[config.mk]
export PLATFORM = ihp-sg13g2
export DESIGN_NAME = mem_wb_stage
export DESIGN_NICKNAME = d
export VERILOG_FILES = /design/src/rtl/cpu_defs.sv /design/src/rtl/wb_dest_decode.sv /design/src/rtl/mem_wb_stage.sv
export SDC_FILE = /design/constraint.sdc
export NUM_CORES = 1
export LEC_CHECK = 0
export BUFFER_PORTS_ARGS = -buffer_cell sg13g2_buf_4
export CELL_PAD_IN_SITES_DETAIL_PLACEMENT = 1
export CELL_PAD_IN_SITES_GLOBAL_PLACEMENT = 1
export CORE_MARGIN = 18
export CORE_UTILIZATION = 38
export DETAILED_ROUTE_END_ITERATION = 6
export GPL_ROUTABILITY_DRIVEN = 0
export GPL_TIMING_DRIVEN = 0
export PLACE_DENSITY_LB_ADDON = 0.1
export SYNTH_ARGS = -nofsm -noshare
export SYNTH_HDL_FRONTEND = slang
export SYNTH_SLANG_ARGS = --single-unit
[constraint.sdc]
create_clock -name clk -period 1.85 [get_ports clk]
set_input_delay 0.4625 -clock clk [delete_from_list [all_inputs] [get_ports clk]]
set_output_delay 0.4625 -clock clk [all_outputs]
set_load 0.02 [all_outputs]
[src/rtl/cpu_defs.sv]
// cpu_defs: shared opcode constants, register indices, NOP word and write-back FSM encoding
package cpu_defs;
    localparam logic [4:0] OP_ADDSP3 = 5'b00000;
    localparam logic [4:0] OP_SHIFT  = 5'b00110;
    localparam logic [4:0] OP_ADDIU3 = 5'b01000;
    localparam logic [4:0] OP_ADDIU  = 5'b01001;
    localparam logic [4:0] OP_SP     = 5'b01100;
    localparam logic [4:0] OP_LI     = 5'b01101;
    localparam logic [4:0] OP_MOVE   = 5'b01111;
    localparam logic [4:0] OP_LW_SP  = 5'b10010;
    localparam logic [4:0] OP_LW     = 5'b10011;
    localparam logic [4:0] OP_SW_SP  = 5'b11010;
    localparam logic [4:0] OP_SW     = 5'b11011;
    localparam logic [4:0] OP_RRR    = 5'b11100;
    localparam logic [4:0] OP_ALU    = 5'b11101;
    localparam logic [4:0] OP_IH     = 5'b11110;
    localparam logic [3:0] REG_SP = 4'd8;
    localparam logic [3:0] REG_IH = 4'd9;
    localparam logic [15:0] NOP = 16'h0800;
    typedef enum logic {ST_IDLE = 1'b0, ST_ACCESS = 1'b1} wb_state_t;
    function automatic logic is_load_op(input logic [4:0] op);
        return (op == OP_LW) || (op == OP_LW_SP);
    endfunction
    function automatic logic is_store_op(input logic [4:0] op);
        return (op == OP_SW) || (op == OP_SW_SP);
    endfunction
endpackage

[src/rtl/wb_dest_decode.sv]
// wb_dest_decode: instruction word -> register-file write enable/address and load/store class
//   instr_i    in  16  instruction word, opcode in [15:11]
//   wr_en_o    out 1   instruction writes the register file
//   waddr_o    out 4   destination (0-7 R0-R7, 8 SP, 9 IH)
//   is_load_o  out 1   lw / lw_sp
//   is_store_o out 1   sw / sw_sp
module wb_dest_decode
    import cpu_defs::*;
(
    input  logic [15:0] instr_i,
    output logic        wr_en_o,
    output logic [3:0]  waddr_o,
    output logic        is_load_o,
    output logic        is_store_o
);
    logic [4:0] op;
    logic       alu_wr, sp_wr, rx_wr, ry_wr, rz_wr, ih_wr;
    always_comb begin
        op = instr_i[15:11];
        // 11101 group: and/or/srlv/srav by funct, mfpc is funct 0 with sub-op 010
        alu_wr = (op == OP_ALU) && ((instr_i[4:0] inside {5'b01100, 5'b01101, 5'b00110, 5'b00111})
                 || (instr_i[7:0] == 8'b010_00000));
        // 01100 group: only addsp (011) and mtsp (100) write SP
        sp_wr = (op == OP_SP) && (instr_i[10:8] inside {3'b011, 3'b100});
        rx_wr = (op inside {OP_ADDSP3, OP_SHIFT, OP_ADDIU, OP_LI, OP_MOVE, OP_LW_SP}) || alu_wr
                || ((op == OP_IH) && !instr_i[0]);
        ry_wr = op inside {OP_ADDIU3, OP_LW};
        rz_wr = op == OP_RRR;
        ih_wr = (op == OP_IH) && instr_i[0];
        wr_en_o = rx_wr || ry_wr || rz_wr || sp_wr || ih_wr;
        waddr_o = ry_wr ? {1'b0, instr_i[7:5]} : rz_wr ? {1'b0, instr_i[4:2]} :
                  sp_wr ? REG_SP : ih_wr ? REG_IH : {1'b0, instr_i[10:8]};
        is_load_o = is_load_op(op);
        is_store_o = is_store_op(op);
    end
endmodule

[src/rtl/mem_wb_stage.sv]
// mem_wb_stage: memory access + write-back stage of the 16-bit CPU pipeline
module mem_wb_stage
  import cpu_defs::*;
#(
  parameter int TIMEOUT_CYC = 15
)(
  input  logic        clk,
  input  logic        rst,
  input  logic        ex_valid,
  input  logic [15:0] ex_res,
  input  logic [15:0] ex_store_data,
  input  logic [15:0] ex_instruction,
  input  logic        ex_t_written,
  input  logic        ex_t,
  output logic        stall,
  output logic        mem_req,
  output logic        mem_we,
  output logic [15:0] mem_addr,
  output logic [15:0] mem_wdata,
  input  logic [15:0] mem_rdata,
  input  logic        mem_ack,
  output logic        rf_we,
  output logic [3:0]  rf_waddr,
  output logic [15:0] rf_wdata,
  output logic        t_we,
  output logic        t_val,
  output logic        bus_err
);
  wb_state_t   state_q, state_d;
  logic        valid_q, valid_d, tw_q, tw_d, t_q, t_d;
  logic [15:0] res_q, res_d, sd_q, sd_d, instr_q, instr_d;
  logic        capture, access, timeout;
  logic        dec_wr, dec_ld, dec_st;
  logic [3:0]  dec_waddr;

  wb_dest_decode u_dec (
    .instr_i   (instr_q),
    .wr_en_o   (dec_wr),
    .waddr_o   (dec_waddr),
    .is_load_o (dec_ld),
    .is_store_o(dec_st)
  );

`ifdef MEM_TIMEOUT_EN
  localparam int CW = $clog2(TIMEOUT_CYC + 1);
  logic [CW-1:0] cnt_q, cnt_d;
  always_ff @(posedge clk or posedge rst)
    if (rst) cnt_q <= '0;
    else     cnt_q <= cnt_d;
`endif

  always_ff @(posedge clk or posedge rst) begin
    if (rst) begin
      state_q <= ST_IDLE;
      valid_q <= 1'b0;
      instr_q <= NOP;
      res_q   <= '0;
      sd_q    <= '0;
      tw_q    <= 1'b1;
      t_q     <= 1'b0;
    end else begin
      state_q <= state_d;
      valid_q <= valid_d;
      instr_q <= instr_d;
      res_q   <= res_d;
      sd_q    <= sd_d;
      tw_q    <= tw_d;
      t_q     <= t_d;
    end
  end

  always_comb begin
    capture = !stall;
    valid_d = capture ? ex_valid : valid_q;
    instr_d = capture ? (ex_valid ? ex_instruction : NOP) : instr_q;
    res_d   = capture ? (ex_valid ? ex_res : '0) : res_q;
    sd_d    = capture ? (ex_valid ? ex_store_data : '0) : sd_q;
    tw_d    = capture ? (!ex_valid || ex_t_written) : tw_q;
    t_d     = capture ? (ex_valid && ex_t) : t_q;
    state_d = capture ? ((ex_valid && (is_load_op(ex_instruction[15:11]) || is_store_op(ex_instruction[15:11])))
              ? ST_ACCESS : ST_IDLE) : state_q;
`ifdef MEM_TIMEOUT_EN
    cnt_d = capture ? '0 : cnt_q + 1'b1;
`endif
  end

  always_comb begin
    access = state_q == ST_ACCESS;
`ifdef MEM_TIMEOUT_EN
    timeout = access && !mem_ack && (cnt_q == CW'(TIMEOUT_CYC - 1));
`else
    timeout = 1'b0;
`endif
    stall     = access && !mem_ack && !timeout;
    mem_req   = access;
    mem_we    = access && dec_st;
    mem_addr  = access ? res_q : '0;
    mem_wdata = access ? sd_q : '0;
    rf_we     = valid_q && dec_wr && (!dec_ld || (access && mem_ack));
    rf_waddr  = rf_we ? dec_waddr : '0;
    rf_wdata  = rf_we ? (dec_ld ? mem_rdata : res_q) : '0;
    t_we      = valid_q && !tw_q && !stall;
    t_val     = t_we && t_q;
    bus_err   = timeout;
  end
endmodule

==> run summary, run 1 <==
Compound-Gate Fraction of Synth Area: 16.86%
Worst Setup Start Kind: flop
Static leakage: 371.5 nW
ANT cells: 0
Mux share of post-synthesis cell area: 0.3348%
Die area: 24160 µm²
Synth Instances: 383
Vias in the first global route: 3590
Max cap viols: 0
RSZ-0062 raised after global routing: true
Max FO, Critical Path: 8
#FFs+latches synth: 52
Seq/Total Area, Yosys: 47.01%
CTS tree: done
Simple-gate area share of the yosys netlist: 25.51%
H-tree Lvls: 3
Worst min path class: reg -> reg
Critical path type: reg -> out
Core ar.: 13950 µm²
Pwr dens: 304.3 nW/µm²
Final hold slack: 303.0 ps
Sink Count: 52
Worst-Margin Slew: 254.4 ps
Max IR drop VDD: 4863 µV
Max-slew violation count: 0
Switching part of the total power: 19.39%
1st-pass router iterations: 4
Layout cell share with drive strength beyond 1: 29.67%
Initial Util: 38.85%
Net Count, Synth: 453
Skew final: 6.039 ps
Period utilisation layout: 108.7%
Final Critical Period: 2011 ps
Area taken by multi-input logic gates: 2335 µm²
Syn Std Cell Area: 5420 µm²
CP Capture Type: primary output
Drt drc: 0
Chip Width: 155.4 µm
Largest net degree at the start of global routing: 9
First-pass GRT wire length: 25930 µm
Commonest cells in the netlist: o21ai_1 (55), dfrbpq_1 (52), inv_1 (50)
Die height: 155.4 µm
Setup_tns: -2345 ps
R2R depth: 9
Status: finished, violations left
Tapcell Cnt: 0
Ys flop type: dfrbpq_1
Failing checks: negative setup slack
Synth area leader: dfrbpq_1
Reg clk slew, reported paths: 50 ps
Initial antenna violation count: 0
Layout Nets: 641
Relative slew slack: 89.85%
Rows: 31
Mean Syn Cell Area: 14.15 µm²
Placed insts: 545
Finish-stage setup viols: 21
Worst skew pair latency: 230 ps
Worst reg2reg path startpoint: mem_req$_DFFE_PP0N_
Antenna Nets Post-Route: 0
Drt total wl: 17140 µm
IO Count: 129
Reg-to-reg endpoint: res_q[13]$_DFFE_PP0N_
Gr usage total: 9.608%
Total CTS buffers: 9
Grt ovf: 0
Util after Layout: 57.93%
DR WL/cell: 29.91 µm
Final WS setup: -161.4 ps
Comb power frac: 16.0%
Port buffer count: 126
Library cells used by synthesis: 25
Area grow syn2layout: 49.11%
Hold buffers post-CTS: 0
Critical Path RT: 1390 ps
Clock Path Buffers: 2
Clk network pwr share: 18.1%
P_int: 0.001982 W
Vias: 3328
Final Hold Fails: 0
Synth Warn #: 1
Final instance area: 8081 µm²
Cell with the most instances after synthesis: o21ai_1
Xor/xnor cell area share of the yosys netlist: 0%
CP arrival: 1550 ps
Seq pwr share: 66.0%
Max Clk Rate: 497.2 MHz
Drt first-iter violations: 224
Vias per inst: 5.808
Critical Path Start: instr_q[15]$_DFFE_PP0N_
Placed Instance Area: 7510 µm²
Sw power: 0.0004768 W
HPWL after DPL: 13780 µm
Final instance count without filler cells: 573
Hold Path Depth: 2
Main combinational cell family by area after synthesis: simple AND/OR/NAND/NOR gates
Post-synth top area share: 47.01%
Pins over their fanout limit: 0
Register Area: 2555 µm²
Fillers: 980
Top post-synthesis cells by area: dfrbpq_1 (47%), o21ai_1 (9.2%), nand3_1 (8.2%)
Worst Setup EP: rf_wdata[10]
Clk Tree Root Cell: buf_4
Flop2flop setup slack: 290 ps
==> worst min path at each step <==
stage / startpoint / endpoint / slack [ps]
after floorplan: tw_q$_DFFE_PP1N_ / tw_q$_DFFE_PP1N_ / 260
after global routing: tw_q$_DFFE_PP1N_ / tw_q$_DFFE_PP1N_ / 320
after detailed placement: sd_q[10]$_DFFE_PP0N_ / sd_q[10]$_DFFE_PP0N_ / 290
after CTS: tw_q$_DFFE_PP1N_ / tw_q$_DFFE_PP1N_ / 300
final: sd_q[10]$_DFFE_PP0N_ / sd_q[10]$_DFFE_PP0N_ / 300
after global placement: tw_q$_DFFE_PP1N_ / tw_q$_DFFE_PP1N_ / 280
==> metal layers <==
layer / vias up / wire length (µm) / global-route usage [%] / part of all wire, %
Metal1: 1697 / - / - / -
Metal5: - / 23 / 0 / 0.13
Metal2: 1556 / 8979 / 24.60 / 52
Metal3: 72 / 7440 / 14.95 / 43
Metal4: 3 / 692 / 0 / 4.0
==> flip-flops by register name, summed over array words and instances (netlist names) <==
register	cells
instr_q	16
t_q	1
mem_req	1
res_q	16
tw_q	1
sd_q	16
valid_q	1
==> critical path, cell delays in order (launching register included) <==
cell and delay, ps:
dfrbpq_2 210, buf_8 80, and2_1 90, buf_8 80
nand4_1 80, a221oi_1 120, o21ai_1 130, buf_2 120
buf_8 80, buf_16 70, a22oi_1 110, buf_4 140
==> metrics by stage <==
stage          total power (W)  setup slack, ps
6_report              0.002459           -161.4
5_1_grt               0.002551           -246.3
4_1_cts               0.002463           -120.9
3_5_place_dp          0.001983           -259.3
3_3_place_gp          0.001957           -192.5
2_1_floorplan         0.001791            257.4
==> final cells by class <==
| type | count | share of cell area [%] |
|---|---|---|
| Sequential cell | 52 | 31.61 |
| Timing Repair Buffer | 178 | 30.56 |
| Multi-Input combinational cell | 248 | 28.90 |
| Tie cell | 1 | 0.08981 |
| Clock buffer | 9 | 1.617 |
| Inverter | 50 | 3.390 |
| Clock inverter | 4 | 0.2694 |
| Buffer | 31 | 3.570 |
==> kinds of logic after synthesis <==
kind of cell / count (synthesis)
AND/OR/NAND/NOR: 157
AO/OA/AOI/OAI: 90
buffers and inverters: 82
flip-flops: 52
multiplexers: 1
other: 1
==> placed cells by master (no fill, tap or decap), types with 3 or more instances in the layout <==
cell and instances:
buf_4 139, buf_2 8, nor3_1 3, nand3_1 49
dfrbpq_2 4, buf_1 59, inv_1 53, buf_16 4
dfrbpq_1 48, a221oi_1 9, nand2_1 25, nand2b_1 22
and3_1 4, buf_8 8, nor2_1 10, a22oi_1 19
o21ai_1 55, and2_1 34, a21o_1 4
==> power groups by stage <==
| stage | clock (W) | sequential (W) | combinational, W |
|---|---|---|---|
| CTS | 0.000458 | 0.00162 | 0.000383 |
| global route | 0.000497 | 0.00163 | 0.000428 |
| finish | 0.000444 | 0.00162 | 0.000392 |
| global placement | 0 | 0.00164 | 0.000316 |
| detailed placement | 0 | 0.00164 | 0.000344 |
| floorplan | 0 | 0.00163 | 0.000161 |
==> what timing repair did <==
action,CTS,global route
pin swaps,7,5
setup endpoints to repair,21,21
resized for setup,37,8
setup buffers,13,3
Note: power is estimated with default switching activity, not from simulation.
==> inputs of run 2 (changes only) <==
==> constraint.sdc (replaced) <==
create_clock -name clk -period 1.85 [get_ports clk]
set_input_delay 0.4625 -clock clk [delete_from_list [all_inputs] [get_ports clk]]
set_output_delay 0.4625 -clock clk [all_outputs]
set_load 0.01 [all_outputs]
==> run summary, run 2 (synthesis results as in run 1) <==
Status: finished, violations left
Failing checks: negative setup slack
Comb power frac: 15.6%
Worst reg2reg path startpoint: mem_req$_DFFE_PP0N_
CP peak stage delay: 210 ps
WL Metal2: 8987 µm
Layout Nets: 641
P_int: 0.001982 W
Pwr dens: 302.9 nW/µm²
Setup_tns: -2193 ps
Worst skew pair latency: 230 ps
Die height: 155.4 µm
Reg-to-reg endpoint: res_q[13]$_DFFE_PP0N_
Clock Path Buffers: 2
Crit path top cell by count: buf_8
R2R depth: 9
Reg clk slew, reported paths: 50 ps
Core ar.: 13950 µm²
Relative slew slack: 89.86%
Drt drc: 0
Gr usage total: 9.608%
Total CTS buffers: 9
Sw power: 0.0004657 W
Seq pwr share: 66.3%
1st-pass router iterations: 4
Finish-stage setup viols: 21
Clk network pwr share: 18.2%
IO Count: 129
Worst-Margin Slew: 254.3 ps
HPWL after DPL: 13780 µm
Antenna Nets Post-Route: 0
Skew final: 6.248 ps
DR WL/cell: 29.90 µm
Min-delay src: sd_q[10]$_DFFE_PP0N_
Static leakage: 371.5 nW
Rows: 31
Final Hold Fails: 0
Hold buffers post-CTS: 0
Vias in the first global route: 3592
Period utilisation layout: 108.5%
Pins over their fanout limit: 0
Metal4 Wirelength: 687 µm
Critical path type: reg -> out
Commonest non-fill, non-tap cell in the layout: buf_4
Worst Setup Start Kind: flop
Metal3 routed WL: 7434 µm
Biggest regs: instr_q: 16 flops, res_q: 16 flops, sd_q: 16 flops
Initial antenna violation count: 0
Chip Width: 155.4 µm
Initial Util: 38.85%
Most frequent cells in the layout: buf_4 (139), buf_1 (59), o21ai_1 (55)
Final Critical Period: 2007 ps
Die area: 24160 µm²
Max IR drop VDD: 4863 µV
First-pass GRT wire length: 25920 µm
Grt ovf: 0
Critical Path RT: 1390 ps
Switching part of the total power: 19.02%
RSZ-0062 raised after global routing: true
Max cap viols: 0
Topmost layer with routed signal wires: Metal5
Final WS setup: -157.4 ps
Hold Path Depth: 2
Drt total wl: 17130 µm
CP Capture Type: primary output
Max FO, Critical Path: 8
Vias: 3331
Vias per inst: 5.813
Largest net degree at the start of global routing: 9
Layout cell share with drive strength beyond 1: 29.67%
Clk Tree Root Cell: buf_4
Port buffer count: 126
H-tree Lvls: 3
Max Clk Rate: 498.2 MHz
Worst min path class: reg -> reg
CTS tree: done
Pwr Total: 0.002448 W
Crit path cell chain: buf_8, and2_1, buf_8, nand4_1, a221oi_1, o21ai_1, buf_2, buf_8, buf_16, a22oi_1, buf_4
Area grow syn2layout: 49.11%
Sink Count: 52
Slowest cell on crit path: dfrbpq_2
CP arrival: 1540 ps
ANT cells: 0
Hold path endpoint: sd_q[10]$_DFFE_PP0N_
Max-slew violation count: 0
Tapcell Cnt: 0
Drt first-iter violations: 221
Flop2flop setup slack: 290 ps
run 2: layout make-up:
| type | instances | area, µm² |
|---|---|---|
| Fill cell | 980 | 5868 |
| Sequential cell | 52 | 2555 |
| Timing Repair Buffer | 178 | 2469 |
| Multi-Input combinational cell | 248 | 2335 |
| Buffer | 31 | 288.5 |
| Inverter | 50 | 274.0 |
| Clock buffer | 9 | 130.6 |
| Clock inverter | 4 | 21.77 |
| Tie cell | 1 | 7.258 |
run 2: power groups by stage:
| stage | Combinational (W) | Sequential [W] | Clock [W] |
|---|---|---|---|
| 6_report | 0.000381 | 0.00162 | 0.000445 |
| 5_1_grt | 0.000416 | 0.00163 | 0.000497 |
| 4_1_cts | 0.000371 | 0.00162 | 0.000458 |
| 3_5_place_dp | 0.000332 | 0.00164 | 0 |
| 3_3_place_gp | 0.000304 | 0.00164 | 0 |
| 2_1_floorplan | 0.000150 | 0.00163 | 0 |
run 2: how the worst max path moves through the flow:
| stage | startpoint | end | cells after the start |
|---|---|---|---|
| 4_1_cts | instr_q[15]$_DFFE_PP0N_ | rf_waddr[1] | 10 |
| 5_1_grt | instr_q[15]$_DFFE_PP0N_ | rf_wdata[10] | 11 |
| 3_3_place_gp | rst | instr_q[0]$_DFFE_PP0N_ | 2 |
| 2_1_floorplan | rst | instr_q[0]$_DFFE_PP0N_ | 1 |
| 3_5_place_dp | instr_q[14]$_DFFE_PP0N_ | rf_waddr[1] | 10 |
| 6_report | instr_q[15]$_DFFE_PP0N_ | rf_wdata[10] | 11 |
run 2: stage by stage:
stage / utilization, % / cells / setup WS, ps / area (µm²) / hold WS [ps]
floorplan: - / 383 / 269.5 / 5420 / 261.3
global placement: 51.96 / 509 / -192.5 / 7249 / 276.1
detailed placement: 53.84 / 545 / -250.6 / 7510 / 288.8
CTS: 57.34 / 570 / -112.2 / 7998 / 304.9
global route: 57.93 / 573 / -237.9 / 8081 / 316.2
finish: 57.93 / 573 / -157.4 / 8081 / 303.0
run 2: worst max-delay path, delay by kind of cell, from the launching register on:
kind | cells | cell delay (ps)
AND/OR/NAND/NOR | 2 | 170
AO/OA/AOI/OAI | 3 | 360
buffers and inverters | 6 | 570
flip-flops | 1 | 210
run 2: timing repair:
action	CTS	global route
gates cloned	0	0
setup endpoints to repair	21	21
gates resized for setup	37	8
pin swaps	7	5
setup buffers	13	3
hold endpoints to repair	0	0
run 2: metal layers:
layer   vias up  global-route usage (%)
Metal1     1698                       -
Metal3       70                   14.96
Metal5        -                       0
Metal2     1560                   24.58
Metal4        3                       0
